$ cat config.mk
export PLATFORM = asap7
export DESIGN_NAME = spi_flash_responder
export DESIGN_NICKNAME = d
export VERILOG_FILES = /design/src/rtl/spi_flash_responder.sv
export SDC_FILE = /design/constraint.sdc
export NUM_CORES = 1
export LEC_CHECK = 0
export ABC_AREA = 1
export BUFFER_PORTS_ARGS = -buffer_cell BUFx2_ASAP7_75t_R
export CAP_MARGIN = 20
export CORE_MARGIN = 0.75
export CORE_UTILIZATION = 55
export CORNER = BC
export CTS_BUF_LIST = BUFx4_ASAP7_75t_R BUFx8_ASAP7_75t_R BUFx16f_ASAP7_75t_R
export CTS_CLUSTER_SIZE = 12
export DETAILED_ROUTE_END_ITERATION = 8
export HOLD_SLACK_MARGIN = 10.0
export PLACE_DENSITY = 0.73
export SYNTH_ARGS = -nofsm -noshare
export SYNTH_HDL_FRONTEND = slang
export SYNTH_SLANG_ARGS = --single-unit
$ cat constraint.sdc
# times in ps, capacitances in fF
create_clock -name clk -period 385 [get_ports clk]
set_clock_uncertainty 15 [all_clocks]
set_input_delay 38.5 -clock clk [delete_from_list [all_inputs] [get_ports clk]]
set_output_delay 38.5 -clock clk [all_outputs]
set_load 3 [all_outputs]
$ cat src/rtl/spi_flash_responder.sv
// SPI/QSPI read-only flash emulator; sclk/cs_n/dq oversampled in clk, memory read is 1-clk latency.
// Outputs follow the synchronised sclk by about 3 clk; no backpressure, image memory must answer every mem_rd.
module spi_flash_responder #(
    parameter int          ADDR_WIDTH = 24,
    parameter logic [23:0] JEDEC_ID   = 24'hEF4018,
    parameter logic [7:0]  STATUS     = 8'h00,
    parameter int          DUMMY_CLKS = 8
) (
    input  logic                  clk,
    input  logic                  rst,
    input  logic                  sclk,
    input  logic                  cs_n,
    input  logic [3:0]            qdi,
    output logic [3:0]            qdo,
    output logic [3:0]            oe,
    output logic [ADDR_WIDTH-1:0] mem_addr,
    output logic                  mem_rd,
    input  logic [7:0]            mem_data,
    output logic                  busy
);
    typedef enum logic [3:0] {IDLE, CMD, ADDR, DUMMY, DATA1, DATA4, ID, STAT, IGNORE} state_t;

    localparam logic [7:0] ADDR_LAST  = 8'(ADDR_WIDTH - 1);
    localparam logic [7:0] DUMMY_LAST = 8'(DUMMY_CLKS - 1);

    state_t                state, state_nxt;
    logic [1:0]            sclk_sy, cs_sy;
    logic [3:0]            qdi_m, qdi_s;
    logic                  sclk_d, sclk_s, cs_s, rise, fall;
    logic                  armed, drv, rd_pend, out_state, last_rise;
    logic [7:0]            cnt, cmd, mbuf, out_sr, src;
    logic [2:0]            ocnt, olast;
    logic [1:0]            id_idx;
    logic [ADDR_WIDTH-1:0] sh, sh_nxt;
    logic                  unused_qdi;

    assign sclk_s     = sclk_sy[1];
    assign cs_s       = cs_sy[1];
    assign rise       = sclk_s & ~sclk_d;
    assign fall       = ~sclk_s & sclk_d;
    assign sh_nxt     = {sh[ADDR_WIDTH-2:0], qdi_s[0]};
    assign unused_qdi = ^qdi_s[3:1];
    assign out_state  = (state == DATA1) || (state == DATA4) || (state == ID) || (state == STAT);
    assign olast      = (state == DATA4) ? 3'd1 : 3'd7;
    assign busy       = (state != IDLE);

    // cs_n synchroniser resets to "low" so a select already active at reset release is not mistaken for a new one
    always_ff @(posedge clk or posedge rst) begin
        if (rst) begin
            sclk_sy <= 2'b00;
            cs_sy   <= 2'b00;
            qdi_m   <= 4'h0;
            qdi_s   <= 4'h0;
            sclk_d  <= 1'b0;
        end else begin
            sclk_sy <= {sclk_sy[0], sclk};
            cs_sy   <= {cs_sy[0], cs_n};
            qdi_m   <= qdi;
            qdi_s   <= qdi_m;
            sclk_d  <= sclk_s;
        end
    end

    always_ff @(posedge clk or posedge rst) begin
        if (rst) state <= IDLE;
        else     state <= state_nxt;
    end

    always_comb begin
        state_nxt = state;
        last_rise = 1'b0;
        if (cs_s) begin
            state_nxt = IDLE;
        end else begin
            case (state)
                IDLE: if (armed) state_nxt = CMD;
                CMD: if (rise && cnt == 8'd7) begin
                    last_rise = 1'b1;
                    case (sh_nxt[7:0])
                        8'h03, 8'h0B, 8'h6B: state_nxt = ADDR;
                        8'h9F:               state_nxt = ID;
                        8'h05:               state_nxt = STAT;
                        default:             state_nxt = IGNORE;
                    endcase
                end
                ADDR: if (rise && cnt == ADDR_LAST) begin
                    last_rise = 1'b1;
                    state_nxt = (cmd == 8'h03) ? DATA1 : DUMMY;
                end
                DUMMY: if (rise && cnt == DUMMY_LAST) begin
                    last_rise = 1'b1;
                    state_nxt = (cmd == 8'h6B) ? DATA4 : DATA1;
                end
                default: ;
            endcase
        end
    end

    always_comb begin
        src = 8'h00;
        case (state)
            DATA1, DATA4: src = mbuf;
            STAT:         src = STATUS;
            ID: case (id_idx)
                2'd0:    src = JEDEC_ID[23:16];
                2'd1:    src = JEDEC_ID[15:8];
                2'd2:    src = JEDEC_ID[7:0];
                default: src = 8'hFF;
            endcase
            default: ;
        endcase
    end

    always_ff @(posedge clk or posedge rst) begin
        if (rst) begin
            armed    <= 1'b0;
            cnt      <= 8'h00;
            sh       <= '0;
            cmd      <= 8'h00;
            mem_addr <= '0;
            mem_rd   <= 1'b0;
            rd_pend  <= 1'b0;
            mbuf     <= 8'h00;
            out_sr   <= 8'h00;
            ocnt     <= 3'd0;
            drv      <= 1'b0;
            id_idx   <= 2'd0;
        end else begin
            mem_rd  <= 1'b0;
            rd_pend <= mem_rd;
            if (rd_pend) mbuf <= mem_data;
            if (cs_s) armed <= 1'b1;
            if (state_nxt != state) cnt <= 8'h00;
            else if (rise)          cnt <= cnt + 8'd1;
            if (rise) sh <= sh_nxt;
            if (last_rise && state == CMD) cmd <= sh_nxt[7:0];
            if (last_rise && state == ADDR) begin
                mem_addr <= sh_nxt;
                mem_rd   <= (cmd == 8'h03);
            end
            // dummy-cycle commands fetch their first byte as the dummy phase ends
            if (last_rise && state == DUMMY) mem_rd <= 1'b1;
            if (cs_s) begin
                drv    <= 1'b0;
                ocnt   <= 3'd0;
                id_idx <= 2'd0;
            end else if (fall && out_state) begin
                drv  <= 1'b1;
                ocnt <= (ocnt == olast) ? 3'd0 : ocnt + 3'd1;
                if (ocnt == 3'd0) begin
                    out_sr <= src;
                    if (state == DATA1 || state == DATA4) begin
                        mem_addr <= mem_addr + 1'b1;
                        mem_rd   <= 1'b1;
                    end
                    if (state == ID && id_idx != 2'd3) id_idx <= id_idx + 2'd1;
                end else begin
                    out_sr <= (state == DATA4) ? {out_sr[3:0], 4'h0} : {out_sr[6:0], 1'b0};
                end
            end
        end
    end

    always_comb begin
        qdo = 4'h0;
        oe  = 4'h0;
        if (drv) begin
            case (state)
                DATA4: begin
                    oe  = 4'hF;
                    qdo = out_sr[7:4];
                end
                DATA1, ID, STAT: begin
                    oe  = 4'b0010;
                    qdo = {2'b00, out_sr[7], 1'b0};
                end
                default: ;
            endcase
        end
    end
endmodule

==> run_results.csv, run 1 <==
group,metric,value,unit
global_routing,grt_first_pass_wirelength,2600,um
timing,finalSetupViolations,0,
timing,relative_max_transition_margin,47.8,%
drt,m2_length,575,um
layout,antenna_cells_inserted,0,
clocking,clk_pin_slew_worst_paths,22,ps
yosys,synthesis.area,87.5,sq um
timing,timing.setup.tns,0,ps
timing,finalCriticalPeriod,309,ps
power_and_ir_drop,max-vdd-ir-drop,1940,uV
timing,final_slew_viol_count,0,
global_routing,gr-total-overflow,0,
clocking,numCtsBuffers,9,
yosys,synth.avg_cell_area,0.138,sq um
floorplanning,io_pins,50,
clocking,tritoncts,"built",
worst_setup_path,worstPathBufferInverterCount,3,
yosys,synth_flop_cell,"DFFASRHQNx1",
yosys,synth.ff_latch_count,99,
timing,fmax,3.24,GHz
hold_path,timing.hold.worst.class,"in2async",
clocking,cts.repair.resized,0,
drt,totalWireLength,1560,um
worst_setup_path,critical_path.slowest_cell,"DFFASRHQNx1",
clocking,cts_root_buf,"BUFx4",
clocking,post_cts.repair.setup_buffers,0,
clocking,cts.sinks,99,
yosys,netlist-cell-type-count,41,
flow_run,max_cap_viol_count,0,
yosys,synthCells,635,
worst_setup_path,crit_chain,"NOR2x2, AND3x4, NAND2x2, NOR2x1, INVx1, BUFx3, OAI21x1, INVx4, NAND2x1, NAND3x1",
drt,post-route-drc-count,0,
drt,first_pass_iters,4,
floorplanning,number_of_cell_rows,46,
floorplanning,core_region_area,156,sq um
floorplanning,die_area,199,sq um
worst_setup_path,kind_of_cell_adding_the_most_delay_to_the_critical_path,"simple AND/OR/NAND/NOR gates",
floorplanning,die_width,14.1,um
place,pre_cts_ws,81.0,ps
worst_setup_path,timing.critical_path.slowest_cell_delay,59,ps
global_routing,grt_max_degree,100,
clocking,max-clock-path-buffers,2,
yosys,ys_async_sr_fraction,100,%
clocking,cts.htree.levels,3,
drt,postRouteAntennaNets,0,
timing,tightestPinTransition,167,ps
timing,final.setup.worst_slack,76.0,ps
timing,final_hold_viol_count,0,
worst_setup_path,crit_required,407,ps
worst_setup_path,criticalPathCategory,"reg2reg",
drt,starting_drc_count_in_detailed_routing,124,
layout,layout-drive-gt1-share,25.8,%
worst_setup_path,setup.worst_path.start_class,"register",
drt,m3RoutedLength,823,um
place,buffer_ports.inserted,46,
drt,detailroute.via_count,5909,
power_and_ir_drop,power_leakage,49.6,nW
global_routing,first_global_vias,5701,
yosys,synth_seq_area_share,42.9,%
layout,nNetsFinal,826,
floorplanning,die_height,14.1,um
place,dpl_cell_area,96.4,sq um
drt,post_drt_via_cell_ratio,6.51,
worst_setup_path,reg2reg_slack,76,ps
status,outcome,"finished clean",
timing,setup_repair_after_global_routing_missed_its_margin,"false",
floorplanning,initial_core_utilization,56.0,%
clocking,clkLatencyLatePin,51,ps
layout,final_design_area_no_fill,101,sq um
layout,final_core_utilization,64.4,%
yosys,ys_warn_count,1,
worst_setup_path,end_kind,"register",
timing,final.period_utilization,80.3,%
drt,dr_wl_m4,123,um
worst_setup_path,data_arrival_time_of_the_critical_path,331,ps
power_and_ir_drop,post-layout-total-power,0.000578,W
global_routing,grt.total_usage,10.2,%
worst_setup_path,timing.critical_path.fanout_max,16,
place,dpl.hpwl,1130,um
drt,wl_per_cell,1.72,um
place,place.gp.congestion,0.551,
layout,syn2layout_area_growth,15.0,%
power_and_ir_drop,power-per-cell-area,5740,nW/um^2
layout,most_frequent_cells_in_the_layout,"99 x DFFASRHQNx1, 99 x TIEHIx1, 91 x INVx1",
## cells in the mapped netlist, types with 2 or more instances
| cell type | count | area share, % |
|---|---|---|
| OAI22x1 | 3 | 0.50 |
| INVx4 | 4 | 0.40 |
| BUFx2 | 14 | 1.2 |
| OR2x2 | 3 | 0.30 |
| NAND2x2 | 5 | 0.83 |
| INVx2 | 5 | 0.33 |
| NAND3x1 | 8 | 1.5 |
| AND2x2 | 19 | 1.9 |
| NOR3x1 | 14 | 2.6 |
| DFFASRHQNx1 | 99 | 43 |
| OA21x2 | 28 | 3.3 |
| AOI21x1 | 12 | 1.6 |
| NAND3x2 | 2 | 0.67 |
| OAI21x1 | 31 | 4.1 |
| AO21x1 | 54 | 5.4 |
| OA22x2 | 5 | 0.83 |
| NOR3x2 | 2 | 0.67 |
| XOR2x2 | 8 | 1.5 |
| AO21x2 | 7 | 0.82 |
| OA211x2 | 4 | 0.53 |
| NAND2x1 | 73 | 7.3 |
| AND4x1 | 7 | 0.82 |
| OR4x1 | 2 | 0.23 |
| INVx1 | 92 | 4.6 |
| AND3x1 | 24 | 2.4 |
| NOR2x2 | 7 | 1.2 |
| NOR2x1 | 74 | 7.4 |
| AOI22x1 | 10 | 1.7 |
| BUFx3 | 5 | 0.50 |
| XNOR2x2 | 2 | 0.37 |
| AO32x1 | 2 | 0.27 |
## state kept, by name, indices dropped and copies added, names as in the netlist, 2 cells and up
register  cells
cmd           8
cnt           8
cs_sy         2
id_idx        2
mbuf          8
mem_addr     24
ocnt          3
out_sr        8
sclk_sy       2
sh           23
state         4
## logic make-up (layout without fill, tap and decap cells)
family | after synthesis | in the layout | share of synthesized area (%)
simple gates | 244 | 244 | 28.4
compound gates | 157 | 157 | 19.2
buf+inv | 124 | 206 | 7.71
flops | 99 | 99 | 42.9
xor+xnor | 10 | 10 | 1.83
other cells | 1 | 99 | 0.0500
## metrics by stage
stage	hold slack (ps)	std cells
after global placement	15.9	854
after global routing	14.2	907
final	5.00	907
after detailed placement	16.2	854
after CTS	14.9	907
after floorplan	13.5	733
## path summary, 6_finish.rpt
path | from | to | depth (start not counted)
max in group asynchronous | rst | ocnt[2] | 4
min reg2reg | qdi_m[0] | qdi_s[0] | 1
min | rst | mem_addr[9] | 4
max reg2reg | state[2] | mem_addr[18] | 10
max | state[2] | mem_addr[18] | 10
min in group clk | qdi_m[0] | qdi_s[0] | 1
## power breakdown
part	total, W	internal [W]	switching (W)	leakage [nW]
Combinational	0.0000978	0.0000339	0.0000639	38.3
Sequential	0.000268	0.000248	0.0000203	10.1
Clock	0.000211	0.0000766	0.000135	1.16
Total	0.000578	0.000359	0.000219	49.6
## tightest hold or removal path: stages
cell and delay, ps:
BUFx2 10, BUFx2 13, INVx2 5, BUFx6f 32
## repair_timing
| item | in CTS | in global routing |
|---|---|---|
| setup endpoints to repair | 0 | 0 |
| hold endpoints to repair | 66 | 0 |
| hold buffers | 37 | 0 |
## routing by layer
metal  global-route usage, %  vias up  share of wire (%)
M1                         -     2288                  -
M5                      2.25        0                2.2
M4                      2.95       43                7.9
M6                         0        0                  0
M2                      22.6     3287                 37
M7                         0        -                  0
M3                      21.7      291                 53
## layout make-up
type	instances	area (sq um)
fill	848	55.7
multi-input combinational	411	43.2
sequential	99	37.5
timing repair buffer	89	6.63
inverter	101	4.68
tie	99	4.33
tap	92	2.68
clock buffer	10	1.09
clock inverter	6	0.467
Power figures use the tool's default switching activity.
==> run 2: changes to the inputs <==
--- a/config.mk
+++ b/config.mk
@@ -15,7 +15,7 @@
 export CTS_CLUSTER_SIZE = 12
 export DETAILED_ROUTE_END_ITERATION = 8
 export HOLD_SLACK_MARGIN = 10.0
-export PLACE_DENSITY = 0.73
+export PLACE_DENSITY = 0.76
 export SYNTH_ARGS = -nofsm -noshare
 export SYNTH_HDL_FRONTEND = slang
 export SYNTH_SLANG_ARGS = --single-unit
==> constraint.sdc (replaced) <==
# times in ps, capacitances in fF
create_clock -name clk -period 280 [get_ports clk]
set_clock_uncertainty 15 [all_clocks]
set_input_delay 28 -clock clk [delete_from_list [all_inputs] [get_ports clk]]
set_output_delay 28 -clock clk [all_outputs]
set_load 3 [all_outputs]
==> run 2 against run 1 <==
  * Non-clock buffer count increased by 28
  * Wire length increased by 2.6%
  * Sequential share of layout area decreased by 0.79 points
  * Count of clock-buffer cells in the layout decreased by 1
  * Utilization increased by 1.4 points
  * Global-route usage increased by 0.17 points
  * Die area unchanged
  * Critical path depth decreased by 1
  * Clock power increased by 30%
==> run_results.csv, run 2 (same netlist as run 1, synthesis figures left out) <==
group,metric,value,unit
floorplanning,core_region_area,156,sq um
layout,syn2layout_area_growth,17.4,%
timing,finalSetupViolations,0,
power_and_ir_drop,max-vdd-ir-drop,3830,uV
place,buffer_ports.inserted,46,
flow_run,max_cap_viol_count,0,
timing,finalCriticalPeriod,271,ps
drt,totalWireLength,1600,um
layout,antenna_cells_inserted,0,
worst_setup_path,setup.worst_path.start_class,"register",
power_and_ir_drop,power_leakage,51.6,nW
place,placedCellCount,862,
clocking,clk_pin_slew_worst_paths,21,ps
global_routing,grt_max_degree,50,
status,outcome,"finished clean",
hold_path,min_to,"mbuf[4]",
worst_setup_path,data_arrival_time_of_the_critical_path,292,ps
power_and_ir_drop,power-per-cell-area,7650,nW/um^2
layout,register_with_the_highest_flop_count,"mem_addr",
clocking,cts.htree.levels,3,
layout,number_of_flip_flops_in_the_largest_register,24,
floorplanning,die_height,14.1,um
timing,tightestPinTransition,104,ps
clocking,numCtsBuffers,9,
timing,final_hold_viol_count,0,
layout,seqCellArea,37.5,sq um
drt,post_drt_via_cell_ratio,6.54,
hold_path,timing.hold.worst.class,"in2reg",
floorplanning,initial_core_utilization,56.0,%
global_routing,grt.total_usage,10.3,%
place,dpl.hpwl,1150,um
worst_setup_path,timing.critical_path.fanout_max,16,
timing,final.period_utilization,96.7,%
drt,postRouteAntennaNets,0,
floorplanning,die_width,14.1,um
clocking,tritoncts,"built",
clocking,cts.repair.resized,0,
drt,detailroute.via_count,6116,
worst_setup_path,criticalPathCategory,"reg2reg",
place,place.gp.congestion,0.542,
timing,final_slew_viol_count,0,
timing,relative_max_transition_margin,67.6,%
clocking,max-clock-path-buffers,2,
layout,layout-drive-gt1-share,28.2,%
layout,top_regs,"mem_addr (24), sh (23)",
clocking,cts.sinks,99,
worst_setup_path,worst_r2r_path_depth,9,
worst_setup_path,reg2reg_slack,9,ps
drt,starting_drc_count_in_detailed_routing,90,
worst_setup_path,end_kind,"register",
timing,fmax,3.69,GHz
drt,first_pass_iters,4,
drt,wl_per_cell,1.71,um
layout,final_cell_count_no_fill,935,
worst_setup_path,critical_path.reg2reg.startpoint,"state[2]",
floorplanning,die_area,199,sq um
hold_path,worstHoldStart,"mem_data[4]",
layout,area_occupied_by_multi_input_gates,43.2,sq um
worst_setup_path,crit_required,301,ps
global_routing,grt_first_pass_wirelength,2640,um
floorplanning,number_of_cell_rows,46,
hold_path,hold-path-cell-count,5,
layout,fill_count,805,
global_routing,first_global_vias,5795,
clocking,clkLatencyLatePin,50,ps
clocking,cts_root_buf,"BUFx4",
layout,most_frequent_cells_in_the_layout,"99 x DFFASRHQNx1, 99 x TIEHIx1, 96 x BUFx2",
layout,nNetsFinal,854,
global_routing,gr-total-overflow,0,
drt,post-route-drc-count,0,
worst_setup_path,rr_endpoint,"mem_addr[18]",
timing,setup_repair_after_global_routing_missed_its_margin,"false",
timing,timing.setup.tns,0,ps
floorplanning,io_pins,50,
==> run 2: cell types whose count changed in the layout (fill, tap and decap cells not counted) <==
cell    before  now
BUFx6f       1    2
BUFx8        1    0
BUFx3        5   19
INVx3        2    0
BUFx2       83   96
INVx2        8   11
==> run 2: worst max-delay path by stage <==
stage                         from      endpoint  slack (ps)  depth (start not counted)
after floorplan             sclk_d  mem_addr[10]          20                         10
after global placement      sclk_d  mem_addr[14]          16                          9
after detailed placement    sclk_d  mem_addr[18]          13                          9
after CTS                 state[1]        qdo[1]           4                          6
after global routing      state[2]  mem_addr[18]           2                          9
final                     state[2]  mem_addr[18]           9                          9
==> run 2: cell type report <==
class | count | share of cell area, %
Clock buffer | 9 | 0.894
Clock inverter | 7 | 0.482
Inverter | 101 | 4.55
Multi-Input combinational cell | 411 | 42.0
Sequential cell | 99 | 36.5
Tap cell | 92 | 2.61
Tie cell | 99 | 4.21
Timing Repair Buffer | 117 | 8.71
==> run 2: critical path: stages (launching register included) <==
cell and delay (ps):
DFFASRHQNx1 61, NOR2x2 23, AND3x4 27, NAND2x2 18, NOR2x1 16, INVx1 14, OAI21x1 23, INVx4 25
NAND2x1 12, NAND3x1 15
==> run 2: power breakdown <==
part / leakage (nW) / internal, W / total, W / switching, W
Sequential: 10.1 / 0.000341 / 0.000367 / 0.0000260
Clock: 1.01 / 0.0000890 / 0.000274 / 0.000185
Combinational: 40.5 / 0.0000538 / 0.000146 / 0.0000921
==> run 2: layer usage <==
layer	GRT usage, %	vias up	wire length [um]
M6	0	0	0
M4	2.42	39	136
M5	2.57	0	39
M3	22.3	342	848
M2	23.0	3390	572
M7	0	-	0
M1	-	2345	-
==> run 2: timing repair <==
| action | 4_1_cts | 5_1_grt |
|---|---|---|
| setup buffers | 0 | 7 |
| endpoints found under the setup margin | 0 | 6 |
| hold buffers | 50 | 0 |
| hold endpoints to repair | 33 | 0 |
==> run 2: stage by stage <==
stage                     setup WS, ps  hold WS [ps]  total power [W]  cell area (sq um)  utilization, %
after floorplan                   20.3          3.03         0.000489               91.8               -
after global placement            15.5          14.1         0.000506               97.1            62.1
after detailed placement          12.5          14.2         0.000509               97.1            62.1
after CTS                         4.21          10.3         0.000789                102            65.4
after global routing              2.38          10.1         0.000814                103            65.8
final                             9.20          12.0         0.000787                103            65.8
